### config.mk
export PLATFORM = asap7
export DESIGN_NAME = row_serializer_flat
export DESIGN_NICKNAME = d
export VERILOG_FILES = /design/src/rtl/row_serializer_if.sv /design/src/rtl/row_serializer.sv /design/src/flat_wrapper.sv
export SDC_FILE = /design/constraint.sdc
export NUM_CORES = 1
export LEC_CHECK = 0
export BUFFER_PORTS_ARGS = -buffer_cell BUFx2_ASAP7_75t_R
export CAP_MARGIN = 20
export CORE_ASPECT_RATIO = 1.5
export CORE_MARGIN = 1
export CORE_UTILIZATION = 60
export CORNER = BC
export DETAILED_ROUTE_END_ITERATION = 7
export PLACE_DENSITY = 0.93
export SLEW_MARGIN = 10
export SYNTH_ARGS = -nofsm -noshare
export SYNTH_HDL_FRONTEND = slang
export SYNTH_SLANG_ARGS = --single-unit
export TNS_END_PERCENT = 30
### constraint.sdc
# times in ps, capacitances in fF
create_clock -name CLK -period 450 [get_ports CLK]
set_input_delay 67.5 -clock CLK [delete_from_list [all_inputs] [get_ports CLK]]
set_output_delay 67.5 -clock CLK [all_outputs]
set_load 10 [all_outputs]
### src/rtl/row_serializer_if.sv
// Row handshake bundle: the parallel row and start come in, the word stream and status go out.
interface row_serializer_if #(
    parameter int WIDTH   = 16,
    parameter int N_WORDS = 10,
    parameter int IDX_W   = 4
);
    logic [WIDTH*N_WORDS-1:0] din_flat;
    logic                     start;
    logic                     busy;
    logic [WIDTH-1:0]         out_data;
    logic [IDX_W-1:0]         out_idx;
    logic                     out_valid;
    logic                     out_ready;
    logic                     out_last;
    logic                     done;

    modport master (
        input  din_flat, start, out_ready,
        output busy, out_data, out_idx, out_valid, out_last, done
    );

    modport slave (
        output din_flat, start, out_ready,
        input  busy, out_data, out_idx, out_valid, out_last, done
    );
endinterface

### src/rtl/row_serializer.sv
// Snapshots a WIDTH x N_WORDS row on start and streams it one word per beat; first beat one cycle after capture.
// out_ready low holds the current word; outputs are registered-state only, so there is no path from out_ready.
module row_serializer #(
    parameter int WIDTH   = 16,
    parameter int N_WORDS = 10,
    parameter int IDX_W   = 4
) (
    input  logic              CLK,
    input  logic              reset,
    row_serializer_if.master  bus
);
    localparam logic [1:0] S_IDLE = 2'd0;
    localparam logic [1:0] S_SEND = 2'd1;
    localparam logic [1:0] S_DONE = 2'd2;

    localparam logic [IDX_W-1:0] LAST_IDX = IDX_W'(N_WORDS - 1);

    logic [1:0]       state;
    logic [IDX_W-1:0] idx;
    logic [WIDTH-1:0] shadow [N_WORDS];

    logic in_send;
    logic beat;

    assign in_send = (state == S_SEND);
    assign beat    = in_send && bus.out_ready;

    always_ff @(posedge CLK) begin
        if (reset) begin
            state <= S_IDLE;
            idx   <= '0;
            for (int k = 0; k < N_WORDS; k++) begin
                shadow[k] <= '0;
            end
        end else begin
            case (state)
                S_IDLE: begin
                    if (bus.start) begin
                        // The bank is free to reload from the next cycle on.
                        for (int k = 0; k < N_WORDS; k++) begin
                            shadow[k] <= bus.din_flat[WIDTH*k +: WIDTH];
                        end
                        idx   <= '0;
                        state <= S_SEND;
                    end
                end
                S_SEND: begin
                    if (beat) begin
                        if (idx == LAST_IDX) begin
                            idx   <= '0;
                            state <= S_DONE;
                        end else begin
                            idx <= idx + IDX_W'(1);
                        end
                    end
                end
                S_DONE: begin
                    state <= S_IDLE;
                end
                default: begin
                    state <= S_IDLE;
                    idx   <= '0;
                end
            endcase
        end
    end

    assign bus.busy      = (state == S_SEND) || (state == S_DONE);
    assign bus.done      = (state == S_DONE);
    assign bus.out_valid = in_send;
    assign bus.out_last  = in_send && (idx == LAST_IDX);
    assign bus.out_idx   = idx;
    assign bus.out_data  = in_send ? shadow[idx] : '0;
endmodule

### src/flat_wrapper.sv
// flat-port wrapper written by rule: the top's interface ports become plain ports
module row_serializer_flat 
#(
    parameter int WIDTH   = 16,
    parameter int N_WORDS = 10,
    parameter int IDX_W   = 4
)
  (CLK, reset, bus_din_flat, bus_start, bus_out_ready, bus_busy, bus_out_data, bus_out_idx, bus_out_valid, bus_out_last, bus_done);
  row_serializer_if #(.WIDTH(WIDTH), .N_WORDS(N_WORDS), .IDX_W(IDX_W)) bus_i ();
  input  logic CLK;
  input  logic reset;
  input wire logic [$bits(bus_i.din_flat)-1:0] bus_din_flat;
  input wire logic [$bits(bus_i.start)-1:0] bus_start;
  input wire logic [$bits(bus_i.out_ready)-1:0] bus_out_ready;
  output wire logic [$bits(bus_i.busy)-1:0] bus_busy;
  output wire logic [$bits(bus_i.out_data)-1:0] bus_out_data;
  output wire logic [$bits(bus_i.out_idx)-1:0] bus_out_idx;
  output wire logic [$bits(bus_i.out_valid)-1:0] bus_out_valid;
  output wire logic [$bits(bus_i.out_last)-1:0] bus_out_last;
  output wire logic [$bits(bus_i.done)-1:0] bus_done;
  assign bus_i.din_flat = bus_din_flat;
  assign bus_i.start = bus_start;
  assign bus_i.out_ready = bus_out_ready;
  assign bus_busy = bus_i.busy;
  assign bus_out_data = bus_i.out_data;
  assign bus_out_idx = bus_i.out_idx;
  assign bus_out_valid = bus_i.out_valid;
  assign bus_out_last = bus_i.out_last;
  assign bus_done = bus_i.done;
  row_serializer #(.WIDTH(WIDTH), .N_WORDS(N_WORDS), .IDX_W(IDX_W)) u_core (.CLK(CLK), .reset(reset), .bus(bus_i));
endmodule
==> run_results.csv, run 1 <==
group,metric,value,unit
status,outcome,"finished with violations",
status,violations,"max-slew violations",
logic_synthesis,ys_seq_area_share,44.1,%
critical_path,slowest_delay,80,ps
timing,finalSetupViolCount,0,
clock_network,cts_tree,"built",
timing,fin_skew,3.56,ps
logic_synthesis,syn_inst,826,
routing,vias,7932,
critical_path,arrival,328,ps
timing,fin_crit_sh,87.9,%
global_route,grt_max_degree,161,
global_route,grt_pass1_vias,7537,
timing,worstMarginPinSlew,420,ps
die,die_h,18.8,µm
timing,period_minus_slack,396,ps
logic_synthesis,yosys.area.top_type,"DFFHQNx1",
clock_network,cts_setup_buffers,0,
die,start_util,61.4,%
timing,finalSetupTns,0,ps
die,core,183,µm²
critical_path,crit_chain,"INVx4 > AO21x1 > AOI22x1 > AND4x1 > AO21x2 > BUFx2",
clock_network,clock-sinks,170,
run,drv_cap,0,
layout,fin_nets,1141,
power_and_ir_drop,power,1.39,mW
logic_synthesis,synth_cell_types,33,
die,die_x,13.2,µm
layout,fin_util,70.5,%
layout,drive_above_1_share,45.3,%
critical_path,slowest_stage,"DFFHQNx2",
critical_path,r2r-start,"u_core.state[0]$_SDFFE_PP0P_",
power_and_ir_drop,powerDensity,10800,mW/mm²
logic_synthesis,syn_avg_cell_area,0.136,µm²
placed_design,port_buffers,187,
routing,first_pass_iters,4,
logic_synthesis,synth_top_area_share,44.1,%
critical_path,reg2reg_to,"u_core.shadow[5][0]$_SDFFCE_PN0P_",
hold_path,hp-class,"in2reg",
clock_network,ctsHoldBuffers,0,
timing,max_freq,2530,MHz
timing,slew_headroom,-31.2,%
layout,syn_to_final_growth,14.8,%
layout,fin_cells,1111,
routing,drc,0,
layout,fillCellCount,855,
clock_network,cts_buffers,17,
layout,multi_input_area,48.0,µm²
critical_path,r2r_cells,4,
layout,regArea,49.6,µm²
placed_design,hpwl,1890,µm
clock_network,cts-resized-gates,0,
critical_path,crit_path_end_kind,"output pin",
routing,drt_wl_total,2540,µm
critical_path,cp_max_fo,72,
critical_path,cp-start-kind,"flop",
critical_path,r2r_slack,113,ps
global_route,overflow,0,
layout,diodes,0,
global_route,grt_pass1_wl,3850,µm
die,die-area,247,µm²
logic_synthesis,ys_ff_latch,170,
logic_synthesis,synthesis.nets,990,
logic_synthesis,syn_area,112,µm²
global_route,track_usage,12.4,%
placed_design,gp_congestion,0.590,
routing,drt_first_iter_violations,181,
critical_path,setup.worst_path.end,"bus_out_data[3]",
routing,ant_nets,0,
die,rows,61,
timing,final_hold_viol_count,0,
placed_design,placed_cells,1080,
clock_network,clk_pin_slew,15,ps
logic_synthesis,synthTopCellsByArea,"DFFHQNx1 44%, AO22x2 13%, AO22x1 7.0%",
clock_network,htree_num_levels,4,
clock_network,clockRootBuffer,"BUFx4",
critical_path,worstSetupPathType,"reg2out",
power_and_ir_drop,leakage,79.6,nW
timing,drv_slew,96,
timing,fin_hold_ws,14.4,ps
die,num_io_pins,188,
power_and_ir_drop,ir_worst_vdd,0.00585,V
timing,rsz0062_at_grt,"false",
clock_network,insertion_delay,63,ps
clock_network,clk_path_buf_depth,2,
logic_synthesis,ys_warn_count,7,
routing,detail_route.wl_per_cell,2.28,µm
routing,via_per_inst,7.14,
critical_path,required,383,ps
==> synth_stat cells, drive strengths merged <==
cell / count
AND2: 62
AND3: 4
AND4: 11
AND5: 1
AO21: 81
AO22: 160
AO222: 8
AO32: 1
AOI21: 2
AOI22: 16
BUF: 59
DFFHQN: 170
INV: 181
NAND2: 18
NOR2: 14
OA21: 24
OA211: 8
OR2: 2
OR3: 3
OR5: 1
==> metal layers <==
metal  global-route usage (%)  up-vias  wire (µm)
M4                       3.97      122        260
M6                          0        0          0
M1                          -     3095          -
M3                       24.8      561       1230
M2                       26.2     4154        861
M5                       6.00        0        182
M7                          0        -          0
==> critical path, delay by kind of cell, from the launching register on <==
family	cells	cell delay [ps]
flops	1	80
compound gates	3	58
buf+inv	2	78
simple gates	1	26
==> state kept, by name, indices dropped and copies added (netlist names), named ones only <==
| name | flops |
|---|---|
| u_core.state | 2 |
| u_core.bus.out_idx | 4 |
| u_core.shadow | 160 |
==> how the worst min path moves through the flow <==
| stage | from | endpoint | slack [ps] | cells past startpoint |
|---|---|---|---|---|
| floorplan | u_core.shadow[8][0]$_SDFFCE_PN0P_ | u_core.shadow[8][0]$_SDFFCE_PN0P_ | 44 | 2 |
| global placement | u_core.shadow[8][12]$_SDFFCE_PN0P_ | u_core.shadow[8][12]$_SDFFCE_PN0P_ | 45 | 2 |
| detailed placement | u_core.shadow[8][2]$_SDFFCE_PN0P_ | u_core.shadow[8][2]$_SDFFCE_PN0P_ | 45 | 2 |
| CTS | bus_din_flat[37] | u_core.shadow[2][5]$_SDFFCE_PN0P_ | 14 | 2 |
| global route | bus_din_flat[97] | u_core.shadow[6][1]$_SDFFCE_PN0P_ | 11 | 2 |
| finish | bus_din_flat[57] | u_core.shadow[3][9]$_SDFFCE_PN0P_ | 14 | 2 |
==> cells by family (layout without fill, tap and decap cells) <==
kind of cell    Yosys count  in the layout  synth area share, %
simple gates            116            116                 9.57
buf+inv                 240            403                 13.3
compound gates          300            300                 33.1
flops                   170            170                 44.1
==> cell usage in the layout (no fill, tap or decap), types with 2 or more instances in the layout <==
| master | Yosys | final |
|---|---|---|
| OA21x2 | 24 | 24 |
| INVx6 | 0 | 4 |
| AND2x4 | 3 | 3 |
| BUFx6f | 28 | 3 |
| AND3x1 | 3 | 3 |
| BUFx10 | 0 | 16 |
| AND2x2 | 59 | 59 |
| BUFx12 | 0 | 3 |
| OR3x1 | 3 | 3 |
| BUFx2 | 19 | 188 |
| AO222x2 | 8 | 8 |
| AOI22x1 | 16 | 16 |
| INVx1 | 179 | 179 |
| INVx3 | 1 | 2 |
| AND4x1 | 11 | 11 |
| AO21x1 | 65 | 65 |
| AO21x2 | 16 | 16 |
| INVx5 | 0 | 2 |
| DFFHQNx1 | 170 | 169 |
| NOR2x1 | 13 | 13 |
| OA211x2 | 8 | 8 |
| NAND2x1 | 17 | 17 |
| AOI21x1 | 2 | 2 |
| AO22x2 | 100 | 100 |
| AO22x1 | 60 | 60 |
==> area by class of cell <==
class / instances / area share, %
clock buffer: 23 / 3.64
tap: 122 / 2.76
timing repair buffer: 191 / 11.0
multi-input combinational: 416 / 37.2
clock inverter: 8 / 0.847
sequential: 170 / 38.4
inverter: 181 / 6.19
==> power by group <==
| group | internal (mW) | leakage (nW) | total (mW) | switching, mW |
|---|---|---|---|---|
| sequential | 0.617 | 27.7 | 0.641 | 0.0236 |
| combinational | 0.112 | 46.7 | 0.209 | 0.0973 |
| clock | 0.307 | 5.20 | 0.543 | 0.236 |
| total | 1.04 | 79.6 | 1.39 | 0.357 |
==> metrics by stage <==
| step | worst slack [ps] | cell area (µm²) |
|---|---|---|
| floorplan | 215 | 112 |
| global placement | 134 | 123 |
| detailed placement | 132 | 123 |
| CTS | 63.5 | 129 |
| global route | 43.1 | 129 |
| finish | 54.4 | 129 |
No activity file was read; power rests on OpenSTA's default activity.
==> run 2: changes to the inputs <==
- CORE_UTILIZATION: 60 -> 61
- CTS_BUF_LIST: unset -> BUFx4_ASAP7_75t_R
- PLACE_DENSITY: 0.93 -> 0.95
==> run 2 against run 1 <==
  * The run now ends clean
  * Sequential cell count unchanged
  * Clock power down 38%
  * Cell count unchanged
  * Clock-buffer cell count down 5
  * Sequential share of layout area up 0.83 points
  * Die area down 1.4%
  * Fmax up 6.8%
  * Highest routed layer is now M6
==> run_results.csv, run 2 (synthesis gave the netlist of run 1 again) <==
group,metric,value,unit
routing,drt_first_iter_violations,186,
power_and_ir_drop,powerDensity,9330,mW/mm²
timing,slew_headroom,16.3,%
routing,drc,0,
clock_network,ctsHoldBuffers,0,
routing,vias,7945,
die,core,181,µm²
routing,drt_wl_total,2520,µm
timing,finalSetupTns,0,ps
layout,fin_cells,1111,
clock_network,cts_tree,"built",
placed_design,placed_cells,1079,
layout,regMostFlops,"u_core.shadow",
hold_path,hp-class,"in2reg",
critical_path,required,383,ps
routing,wl_m4,303,µm
clock_network,clk_pin_slew,23,ps
layout,diodes,0,
timing,fin_crit_sh,82.3,%
power_and_ir_drop,ir_worst_vdd,0.00623,V
layout,fillCellCount,872,
clock_network,cts_setup_buffers,0,
die,rows,61,
die,die_x,13.1,µm
global_route,overflow,0,
global_route,grt_pass1_vias,7629,
placed_design,hpwl,1880,µm
global_route,track_usage,12.4,%
layout,final_common_cell,"BUFx2",
run,drv_cap,0,
die,die_h,18.6,µm
die,num_io_pins,188,
layout,final_cell_mix,"187 x BUFx2, 179 x INVx1, 169 x DFFHQNx1",
critical_path,crit_path_end_kind,"output pin",
clock_network,clock-sinks,170,
routing,first_pass_iters,4,
clock_network,htree_num_levels,4,
layout,largest_reg_flops,160,
routing,m3_length,1220,µm
global_route,grt_max_degree,161,
die,start_util,62.0,%
timing,fin_hold_ws,19.3,ps
layout,syn_to_final_growth,12.3,%
clock_network,cts-resized-gates,0,
power_and_ir_drop,leakage,76.4,nW
placed_design,gp_congestion,0.591,
layout,fin_nets,1140,
routing,ant_nets,0,
global_route,grt_pass1_wl,3780,µm
timing,max_freq,2700,MHz
layout,drive_above_1_share,45.3,%
status,outcome,"completed",
critical_path,cp_max_fo,53,
critical_path,cp-start-kind,"flop",
timing,fin_skew,3.46,ps
clock_network,insertion_delay,56,ps
layout,regArea,49.6,µm²
critical_path,arrival,303,ps
timing,worstMarginPinSlew,268,ps
timing,final_hold_viol_count,0,
critical_path,worstSetupPathType,"reg2out",
clock_network,clk_path_buf_depth,2,
routing,via_per_inst,7.15,
timing,drv_slew,0,
routing,wl_m2,809,µm
timing,rsz0062_at_grt,"false",
clock_network,clockRootBuffer,"BUFx4",
layout,multi_input_area,48.0,µm²
placed_design,port_buffers,187,
timing,finalSetupViolCount,0,
routing,highest_layer,"M6",
timing,period_minus_slack,370,ps
routing,detail_route.wl_per_cell,2.27,µm
die,die-area,244,µm²
clock_network,cts_buffers,17,
run 2: changes by cell type in the layout (fill, tap and decap cells not counted), sizes merged:
cell	before	now
BUF	214	208
INV	188	194
run 2: critical path: stages, from the launching register on:
cell and delay, ps:
DFFHQNx2 55, BUFx3 39, AND2x2 32, AO21x1 19
AOI22x1 12, AND4x1 26, AO21x2 13, BUFx2 25
run 2: layer usage:
metal,track usage (%),vias up
M7,0,-
M6,0,0
M5,6.02,6
M4,4.35,145
M3,24.6,586
M2,26.0,4114
M1,-,3094
run 2: where the power goes:
part	leakage (nW)	internal (mW)	total, mW	switching (mW)
Sequential	27.7	0.612	0.635	0.0226
Combinational	46.4	0.111	0.209	0.0981
Clock	2.28	0.115	0.334	0.219
run 2: area by class of cell:
cell class                      instances  share of cell area [%]
Clock buffer                           18                    1.45
Clock inverter                         14                    1.13
Inverter                              181                    6.32
Multi-Input combinational cell        416                    38.0
Sequential cell                       170                    39.2
Tap cell                              122                    2.82
Timing Repair Buffer                  190                    11.0
run 2: path summary, 6_finish.rpt:
| kind | startpoint | to | slack [ps] | cells past startpoint |
|---|---|---|---|---|
| max reg2reg | u_core.state[0]$_SDFFE_PP0P_ | u_core.shadow[9][3]$_SDFFCE_PN0P_ | 167 | 4 |
| max | flop | bus_out_data[13] | 80 | 7 |
| min reg2reg | u_core.shadow[1][7]$_SDFFCE_PN0P_ | u_core.shadow[1][7]$_SDFFCE_PN0P_ | 46 | 2 |
| min | bus_din_flat[86] | u_core.shadow[5][6]$_SDFFCE_PN0P_ | 19 | 2 |
run 2: through the flow:
stage	total power [mW]	area [µm²]	utilization [%]	worst slack (ps)
global route	1.20	126	69.6	75.8
detailed placement	0.864	123	67.8	153
global placement	0.862	123	67.8	155
CTS	1.18	126	69.6	89.7
floorplan	0.826	112	-	215
finish	1.18	126	69.6	79.6
